### src/rtl/u_pkg.sv
// Shared definitions for the RV32I instruction encoder: class codes, opcodes
// and the immediate range helper used by the legality checker.
package u_pkg;

  typedef enum logic [3:0] {
    CLS_LUI   = 4'd0,
    CLS_AUIPC = 4'd1,
    CLS_JAL   = 4'd2,
    CLS_JALR  = 4'd3,
    CLS_B     = 4'd4,
    CLS_LD    = 4'd5,
    CLS_ST    = 4'd6,
    CLS_ALUI  = 4'd7,
    CLS_ALU   = 4'd8,
    CLS_F     = 4'd9,
    CLS_SYS   = 4'd10
  } cls_e;

  localparam logic [6:0] OP_LUI   = 7'b0110111;
  localparam logic [6:0] OP_AUIPC = 7'b0010111;
  localparam logic [6:0] OP_JAL   = 7'b1101111;
  localparam logic [6:0] OP_JALR  = 7'b1100111;
  localparam logic [6:0] OP_B     = 7'b1100011;
  localparam logic [6:0] OP_LD    = 7'b0000011;
  localparam logic [6:0] OP_ST    = 7'b0100011;
  localparam logic [6:0] OP_ALUI  = 7'b0010011;
  localparam logic [6:0] OP_ALU   = 7'b0110011;
  localparam logic [6:0] OP_F     = 7'b0001111;
  localparam logic [6:0] OP_SYS   = 7'b1110011;

  localparam logic [31:0] NOP_INS = 32'h0000_0013;

  // True when v is representable as an nbits-wide two's complement value,
  // i.e. every bit from nbits-1 upward equals the sign bit.
  function automatic logic fits_signed(input logic [31:0] v, input int unsigned nbits);
    logic [31:0] t;
    t = $unsigned($signed(v) >>> (nbits - 1));
    return (t == 32'h0000_0000) || (t == 32'hFFFF_FFFF);
  endfunction

endpackage

### src/rtl/u_enc_fmt.sv
// Combinational field packer and legality checker: decoded fields in, one
// RV32I word out. Illegal inputs produce NOP_INS with err set.
module u_enc_fmt
  import u_pkg::*;
(
  input  logic [3:0]  cls_i,
  input  logic [4:0]  rd_i,
  input  logic [4:0]  rs1_i,
  input  logic [4:0]  rs2_shamt_i,
  input  logic [2:0]  funct3_i,
  input  logic [6:0]  funct7_i,
  input  logic [31:0] imm_i,
  output logic [31:0] ins_o,
  output logic        err_o
);

  logic [31:0] i_word;
  logic [31:0] raw;
  logic        bad;
  logic        imm_i_ok;
  logic        imm_b_ok;
  logic        imm_j_ok;
  logic        imm_u_ok;
  logic        is_shift;

  assign imm_i_ok = fits_signed(imm_i, 12);
  assign imm_b_ok = fits_signed(imm_i, 13) && !imm_i[0];
  assign imm_j_ok = fits_signed(imm_i, 21) && !imm_i[0];
  assign imm_u_ok = (imm_i[11:0] == 12'h000);
  assign is_shift = (funct3_i == 3'b001) || (funct3_i == 3'b101);

  // Opcode is patched in per class; the rest of the I-format is shared.
  assign i_word = {imm_i[11:0], rs1_i, funct3_i, rd_i, 7'b0000000};

  always_comb begin
    raw = 32'h0000_0000;
    bad = 1'b0;
    case (cls_i)
      CLS_LUI: begin
        raw = {imm_i[31:12], rd_i, OP_LUI};
        bad = !imm_u_ok;
      end
      CLS_AUIPC: begin
        raw = {imm_i[31:12], rd_i, OP_AUIPC};
        bad = !imm_u_ok;
      end
      CLS_JAL: begin
        raw = {imm_i[20], imm_i[10:1], imm_i[11], imm_i[19:12], rd_i, OP_JAL};
        bad = !imm_j_ok;
      end
      CLS_JALR: begin
        raw = {imm_i[11:0], rs1_i, 3'b000, rd_i, OP_JALR};
        bad = !imm_i_ok;
      end
      CLS_B: begin
        raw = {imm_i[12], imm_i[10:5], rs2_shamt_i, rs1_i, funct3_i,
               imm_i[4:1], imm_i[11], OP_B};
        bad = !imm_b_ok || (funct3_i == 3'b010) || (funct3_i == 3'b011);
      end
      CLS_LD: begin
        raw = i_word | {25'd0, OP_LD};
        bad = !imm_i_ok;
      end
      CLS_ST: begin
        raw = {imm_i[11:5], rs2_shamt_i, rs1_i, funct3_i, imm_i[4:0], OP_ST};
        bad = !imm_i_ok;
      end
      CLS_ALUI: begin
        // Shift forms carry funct7/shamt in place of the immediate.
        if (is_shift) begin
          raw = {funct7_i, rs2_shamt_i, rs1_i, funct3_i, rd_i, OP_ALUI};
        end else begin
          raw = i_word | {25'd0, OP_ALUI};
          bad = !imm_i_ok;
        end
      end
      CLS_ALU: begin
        raw = {funct7_i, rs2_shamt_i, rs1_i, funct3_i, rd_i, OP_ALU};
      end
      CLS_F: begin
        raw = i_word | {25'd0, OP_F};
        bad = !imm_i_ok;
      end
      CLS_SYS: begin
        raw = i_word | {25'd0, OP_SYS};
        bad = !imm_i_ok;
      end
      default: begin
        bad = 1'b1;
      end
    endcase
  end

  assign ins_o = bad ? NOP_INS : raw;
  assign err_o = bad;

endmodule

### src/rtl/u_enc.sv
// RV32I instruction encoder top: one-deep output register with valid/ready
// handshakes, sequential write-address counter and saturating error count.
module u_enc
  import u_pkg::*;
#(
  parameter int unsigned        ADDR_W   = 32,
  parameter logic [ADDR_W-1:0]  RST_ADDR = '0
) (
  input  logic              clk,
  input  logic              rst,
  input  logic              base_ld,
  input  logic [ADDR_W-1:0] base_addr,
  input  logic              in_valid,
  output logic              in_ready,
  input  logic [3:0]        in_cls,
  input  logic [4:0]        rd_a,
  input  logic [4:0]        rs1_a,
  input  logic [4:0]        rs2_a_shamt,
  input  logic [2:0]        funct3,
  input  logic [6:0]        funct7,
  input  logic [31:0]       imm,
  output logic              out_valid,
  input  logic              out_ready,
  output logic [31:0]       out_ins,
  output logic [ADDR_W-1:0] out_addr,
  output logic              out_err,
  output logic [7:0]        err_cnt
);

  // Handshake: a transfer happens on a rising edge where valid & ready are
  // both 1. Once valid rises it stays high with stable data until the
  // transfer; ready may toggle freely and never depends on the same side's valid.

  logic              out_valid_q, out_valid_d;
  logic [31:0]       out_ins_q, out_ins_d;
  logic              out_err_q, out_err_d;
  logic [ADDR_W-1:0] addr_q, addr_d;
  logic [7:0]        err_cnt_q, err_cnt_d;

  logic [31:0] fmt_ins;
  logic        fmt_err;
  logic        in_fire;
  logic        out_fire;

  u_enc_fmt u_fmt (
    .cls_i       (in_cls),
    .rd_i        (rd_a),
    .rs1_i       (rs1_a),
    .rs2_shamt_i (rs2_a_shamt),
    .funct3_i    (funct3),
    .funct7_i    (funct7),
    .imm_i       (imm),
    .ins_o       (fmt_ins),
    .err_o       (fmt_err)
  );

  assign in_ready = !out_valid_q || out_ready;
  assign in_fire  = in_valid && in_ready;
  assign out_fire = out_valid_q && out_ready;

  always_comb begin
    out_valid_d = out_valid_q;
    out_ins_d   = out_ins_q;
    out_err_d   = out_err_q;
    addr_d      = addr_q;
    err_cnt_d   = err_cnt_q;

    if (in_fire) begin
      out_valid_d = 1'b1;
      out_ins_d   = fmt_ins;
      out_err_d   = fmt_err;
      if (fmt_err && (err_cnt_q != 8'hFF)) begin
        err_cnt_d = err_cnt_q + 8'd1;
      end
    end else if (out_fire) begin
      out_valid_d = 1'b0;
    end

    // A base load wins over the post-transfer increment.
    if (base_ld) begin
      addr_d = base_addr & ~ADDR_W'(3);
    end else if (out_fire) begin
      addr_d = addr_q + ADDR_W'(4);
    end
  end

  always_ff @(posedge clk) begin
    if (rst) begin
      out_valid_q <= 1'b0;
      out_ins_q   <= 32'h0000_0000;
      out_err_q   <= 1'b0;
      addr_q      <= RST_ADDR;
      err_cnt_q   <= 8'h00;
    end else begin
      out_valid_q <= out_valid_d;
      out_ins_q   <= out_ins_d;
      out_err_q   <= out_err_d;
      addr_q      <= addr_d;
      err_cnt_q   <= err_cnt_d;
    end
  end

  assign out_valid = out_valid_q;
  assign out_ins   = out_ins_q;
  assign out_err   = out_err_q;
  assign out_addr  = addr_q;
  assign err_cnt   = err_cnt_q;

endmodule
### config.mk
export PLATFORM = ihp-sg13g2
export DESIGN_NAME = u_enc
export DESIGN_NICKNAME = d
export VERILOG_FILES = /design/src/rtl/u_pkg.sv /design/src/rtl/u_enc_fmt.sv /design/src/rtl/u_enc.sv
export SDC_FILE = /design/constraint.sdc
export NUM_CORES = 1
export LEC_CHECK = 0
export ABC_AREA = 1
export BUFFER_PORTS_ARGS = -buffer_cell sg13g2_buf_1
export CORE_UTILIZATION = 50
export DETAILED_ROUTE_END_ITERATION = 10
export MAX_ROUTING_LAYER = Metal4
export PLACE_DENSITY = 0.84
export SLEW_MARGIN = 20
export SYNTH_ARGS = -nofsm -noshare
export SYNTH_HDL_FRONTEND = slang
export SYNTH_SLANG_ARGS = --single-unit
### constraint.sdc
create_clock -name clk -period 3.7 [get_ports clk]
set_clock_uncertainty 0.15 [all_clocks]
set_input_delay 0.37 -clock clk [delete_from_list [all_inputs] [get_ports clk]]
set_output_delay 0.37 -clock clk [all_outputs]
set_load 0.03 [all_outputs]
==> qor.txt <==
status = finished with violations
violations in the final reports = max-fanout violations
number of buffers added by the clock tree synthesis step = 17
Hold Fails Final Rpt = 0
CP cell instances = nand2_2 -> nor3_2 -> nand4_1 -> nor3_2 -> nand4_1 -> nor3_2 -> nand4_1 -> nor3_2 -> nand4_1 -> nor3_2 -> nand3_1 -> nor3_2 -> nand2_2 -> nand2_1 -> nand3_1 -> nand2_1 -> a21oi_2
final clock period utilization by the worst path = 82.4%
largest net degree at the start of global routing = 17
area leader, netlist = sg13g2_dfrbpq_1
distinct cell type count after synthesis = 27
number of buffers inserted by hold repair at cts = 0
count of clock tree sinks = 71
maximum level of the CTS H-tree = 4
Finished Layout Cells = 823
Resized Gates After CTS = 0
number of synthesized register bits = 71
post-synth design cell area = 7700 um2
tapcells inserted = 0
layout cell share with drive strength beyond 1 = 3.28%
root buffer cell = sg13g2_buf_4
worst slew margin relative to its limit = 87.4%
Routed Wire Length = 19800 um
global-route wire length before repair = 31200 um
number of vias in the routed layout = 4672
placed wire-length estimate after detailed placement = 16500 um
Largest delay share family, worst path = simple AND/OR/NAND/NOR gates
number of remaining DRC errors = 0
Final #Nets = 914
Max stage delay cell, worst path = sg13g2_nand4_1
Internal = 0.00148 W
Metal4 track demand over resource in global routing = 0.0533%
cells taking the most area after synthesis = sg13g2_dfrbpq_1 45%, sg13g2_a21oi_1 7.3%, sg13g2_nand2_1 6.6%
minimum clock period after layout = 3.05 ns
WP data arrival = 3.10 ns
buffer count from post-CTS setup fixing = 0
number of antenna violations at the first check in global routing = 0
Starting Density = 51.4%
Hold Crit Class = in2reg
Buf/Inv on CP = 0
power per cell area = 191 nW/um2
clock network latency to the later pin of the worst-skew pair = 0.33 ns
Primary FF master, synth = sg13g2_dfrbpq_1
total placed cells including tap cells = 797
die area = 25300 um2
Metal2 Track Usage GR = 27.1%
final hold slack = 0.0904 ns
Longest Clk Path Bufs = 2
number of violations of the max-capacitance limit = 0
Setup TNS Final = 0 ns
synthesized area per cell = 13.9 um2
most frequent cell after synthesis = sg13g2_dfrbpq_1
count of mapped cells out of synthesis = 556
sequential share of power = 58.7%
final number of setup-violating endpoints = 0
average detailed-routed wire length per instance = 24.1 um
clock edge transition at the registers on the reported setup and hold paths = 0.03 ns
area delta synth->final = 27.5%
all-layer global routing usage = 14.6%
I/O pins = 173
leakage power = 363 nW
timing-limited maximum frequency = 328 MHz
clock tree from TritonCTS = done
x dimension of the die = 159 um
largest stage delay on the critical path = 0.29 ns
n_diodes = 0
routability congestion estimate from global placement = 0.773
number of max-slew violations in the final report = 0
Routed Antenna Nets = 0
Most common cell on crit path = sg13g2_nor3_2
Psw = 0.000389 W
critical path peak fanout = 4
core area = 15000 um2
worst setup path class = reg2reg
sequential element share of the synthesized area = 45.2%
portion of synthesized cell area occupied by the leading cell type = 45.2%
standard-cell row count = 32
number of global-route vias before repair = 4734
length of the first detailed-routing pass in iterations = 5
data required time of the worst path = 3.75 ns
aggregate global routing overflow = 0
pin slew with the least headroom to its limit = 0.315 ns
fraction of Metal3 tracks used by global routing = 16.2%
Peak VDD IR = 7.52 mV
layer carrying the most global-route usage = Metal2
YS warnings = 1
critical path capture point type = flop
clock network fraction of design power = 29.5%
vias per cell = 5.68
Die Height = 159 um
Detailed Route Iter0 Violations = 221
max-fanout violation count = 1
leading post-synthesis cells by instance count = 71 x sg13g2_dfrbpq_1, 70 x sg13g2_inv_1, 70 x sg13g2_nand2_1
net switching share of the total power = 20.8%
RSZ-0062 raised after global routing = false
number of I/O port buffers = 168
final standard cell utilization of the core = 65.6%
critical path launch point type = flop
share of power burned in combinational logic = 11.8%
## power groups by stage
stage / Sequential, W / Combinational (W) / Clock (W)
floorplan: 0.00114 / 0.000109 / 0
CTS: 0.00110 / 0.000220 / 0.000564
detailed placement: 0.00111 / 0.000218 / 0
global route: 0.00110 / 0.000245 / 0.000597
global placement: 0.00111 / 0.000211 / 0
finish: 0.00110 / 0.000222 / 0.000553
## worst min-delay path, stage by stage
cell and delay, ns:
sg13g2_buf_1 0.06, sg13g2_nand2_1 0.04, sg13g2_a221oi_1 0.06
## metal layers
layer | wire length (um) | up-vias
Metal1 | - | 2433
Metal2 | 10300 | 2096
Metal3 | 8880 | 143
Metal4 | 639 | 0
Metal5 | 0 | -
## worst paths after layout
path	start	to	slack [ns]	depth (start not counted)
worst max-delay path	out_addr[2]$_SDFFE_PP0P_	out_addr[31]$_SDFFE_PP0P_	0.65	17
worst min-delay path	imm[10]	out_ins[30]$_SDFFE_PP0P_	0.09	3
worst max register to register	out_addr[2]$_SDFFE_PP0P_	out_addr[31]$_SDFFE_PP0P_	0.65	17
worst min register to register	out_ins[8]$_SDFFE_PP0P_	out_ins[8]$_SDFFE_PP0P_	0.15	2
## flip-flops by register name (all words and copies together) (netlist names)
register	flops
out_valid	1
out_addr	30
out_err	1
out_ins	31
err_cnt	8
## kinds of logic (layout without fill, tap and decap cells)
kind of cell	after synthesis	in the layout	share of synthesized area, %
AND/OR/NAND/NOR	231	231	25.7
AO/OA/AOI/OAI	149	149	19.7
buffers and inverters	101	297	8.83
flip-flops	71	71	45.2
other	2	73	0.188
XOR/XNOR	2	2	0.377
## layout by cell type (no fill, tap or decap), types with 9 or more instances in the layout
cell and instances:
sg13g2_a21oi_1 62, sg13g2_a221oi_1 15, sg13g2_a22oi_1 45, sg13g2_buf_1 200
sg13g2_buf_8 16, sg13g2_dfrbpq_1 71, sg13g2_inv_1 79, sg13g2_nand2_1 70
sg13g2_nand2b_1 30, sg13g2_nand3_1 32, sg13g2_nand4_1 9, sg13g2_nor2_1 47
sg13g2_nor3_1 13, sg13g2_nor4_1 9, sg13g2_o21ai_1 26, sg13g2_tiehi 71
## per-stage QoR
stage	instance area, um2	power, W	setup WS (ns)
floorplan	8220	0.00125	1.16
global placement	9380	0.00132	0.971
detailed placement	9380	0.00133	0.728
CTS	9820	0.00188	0.688
global route	9820	0.00194	0.343
finish	9820	0.00187	0.653
## final cells by class
class,count,area [um2]
tie,73,530
fill,792,5160
multi-input combinational,382,3530
clock buffer,17,392
inverter,71,388
timing repair buffer,200,1450
clock inverter,9,49.0
sequential,71,3480
No activity file was read; power rests on OpenSTA's default activity.
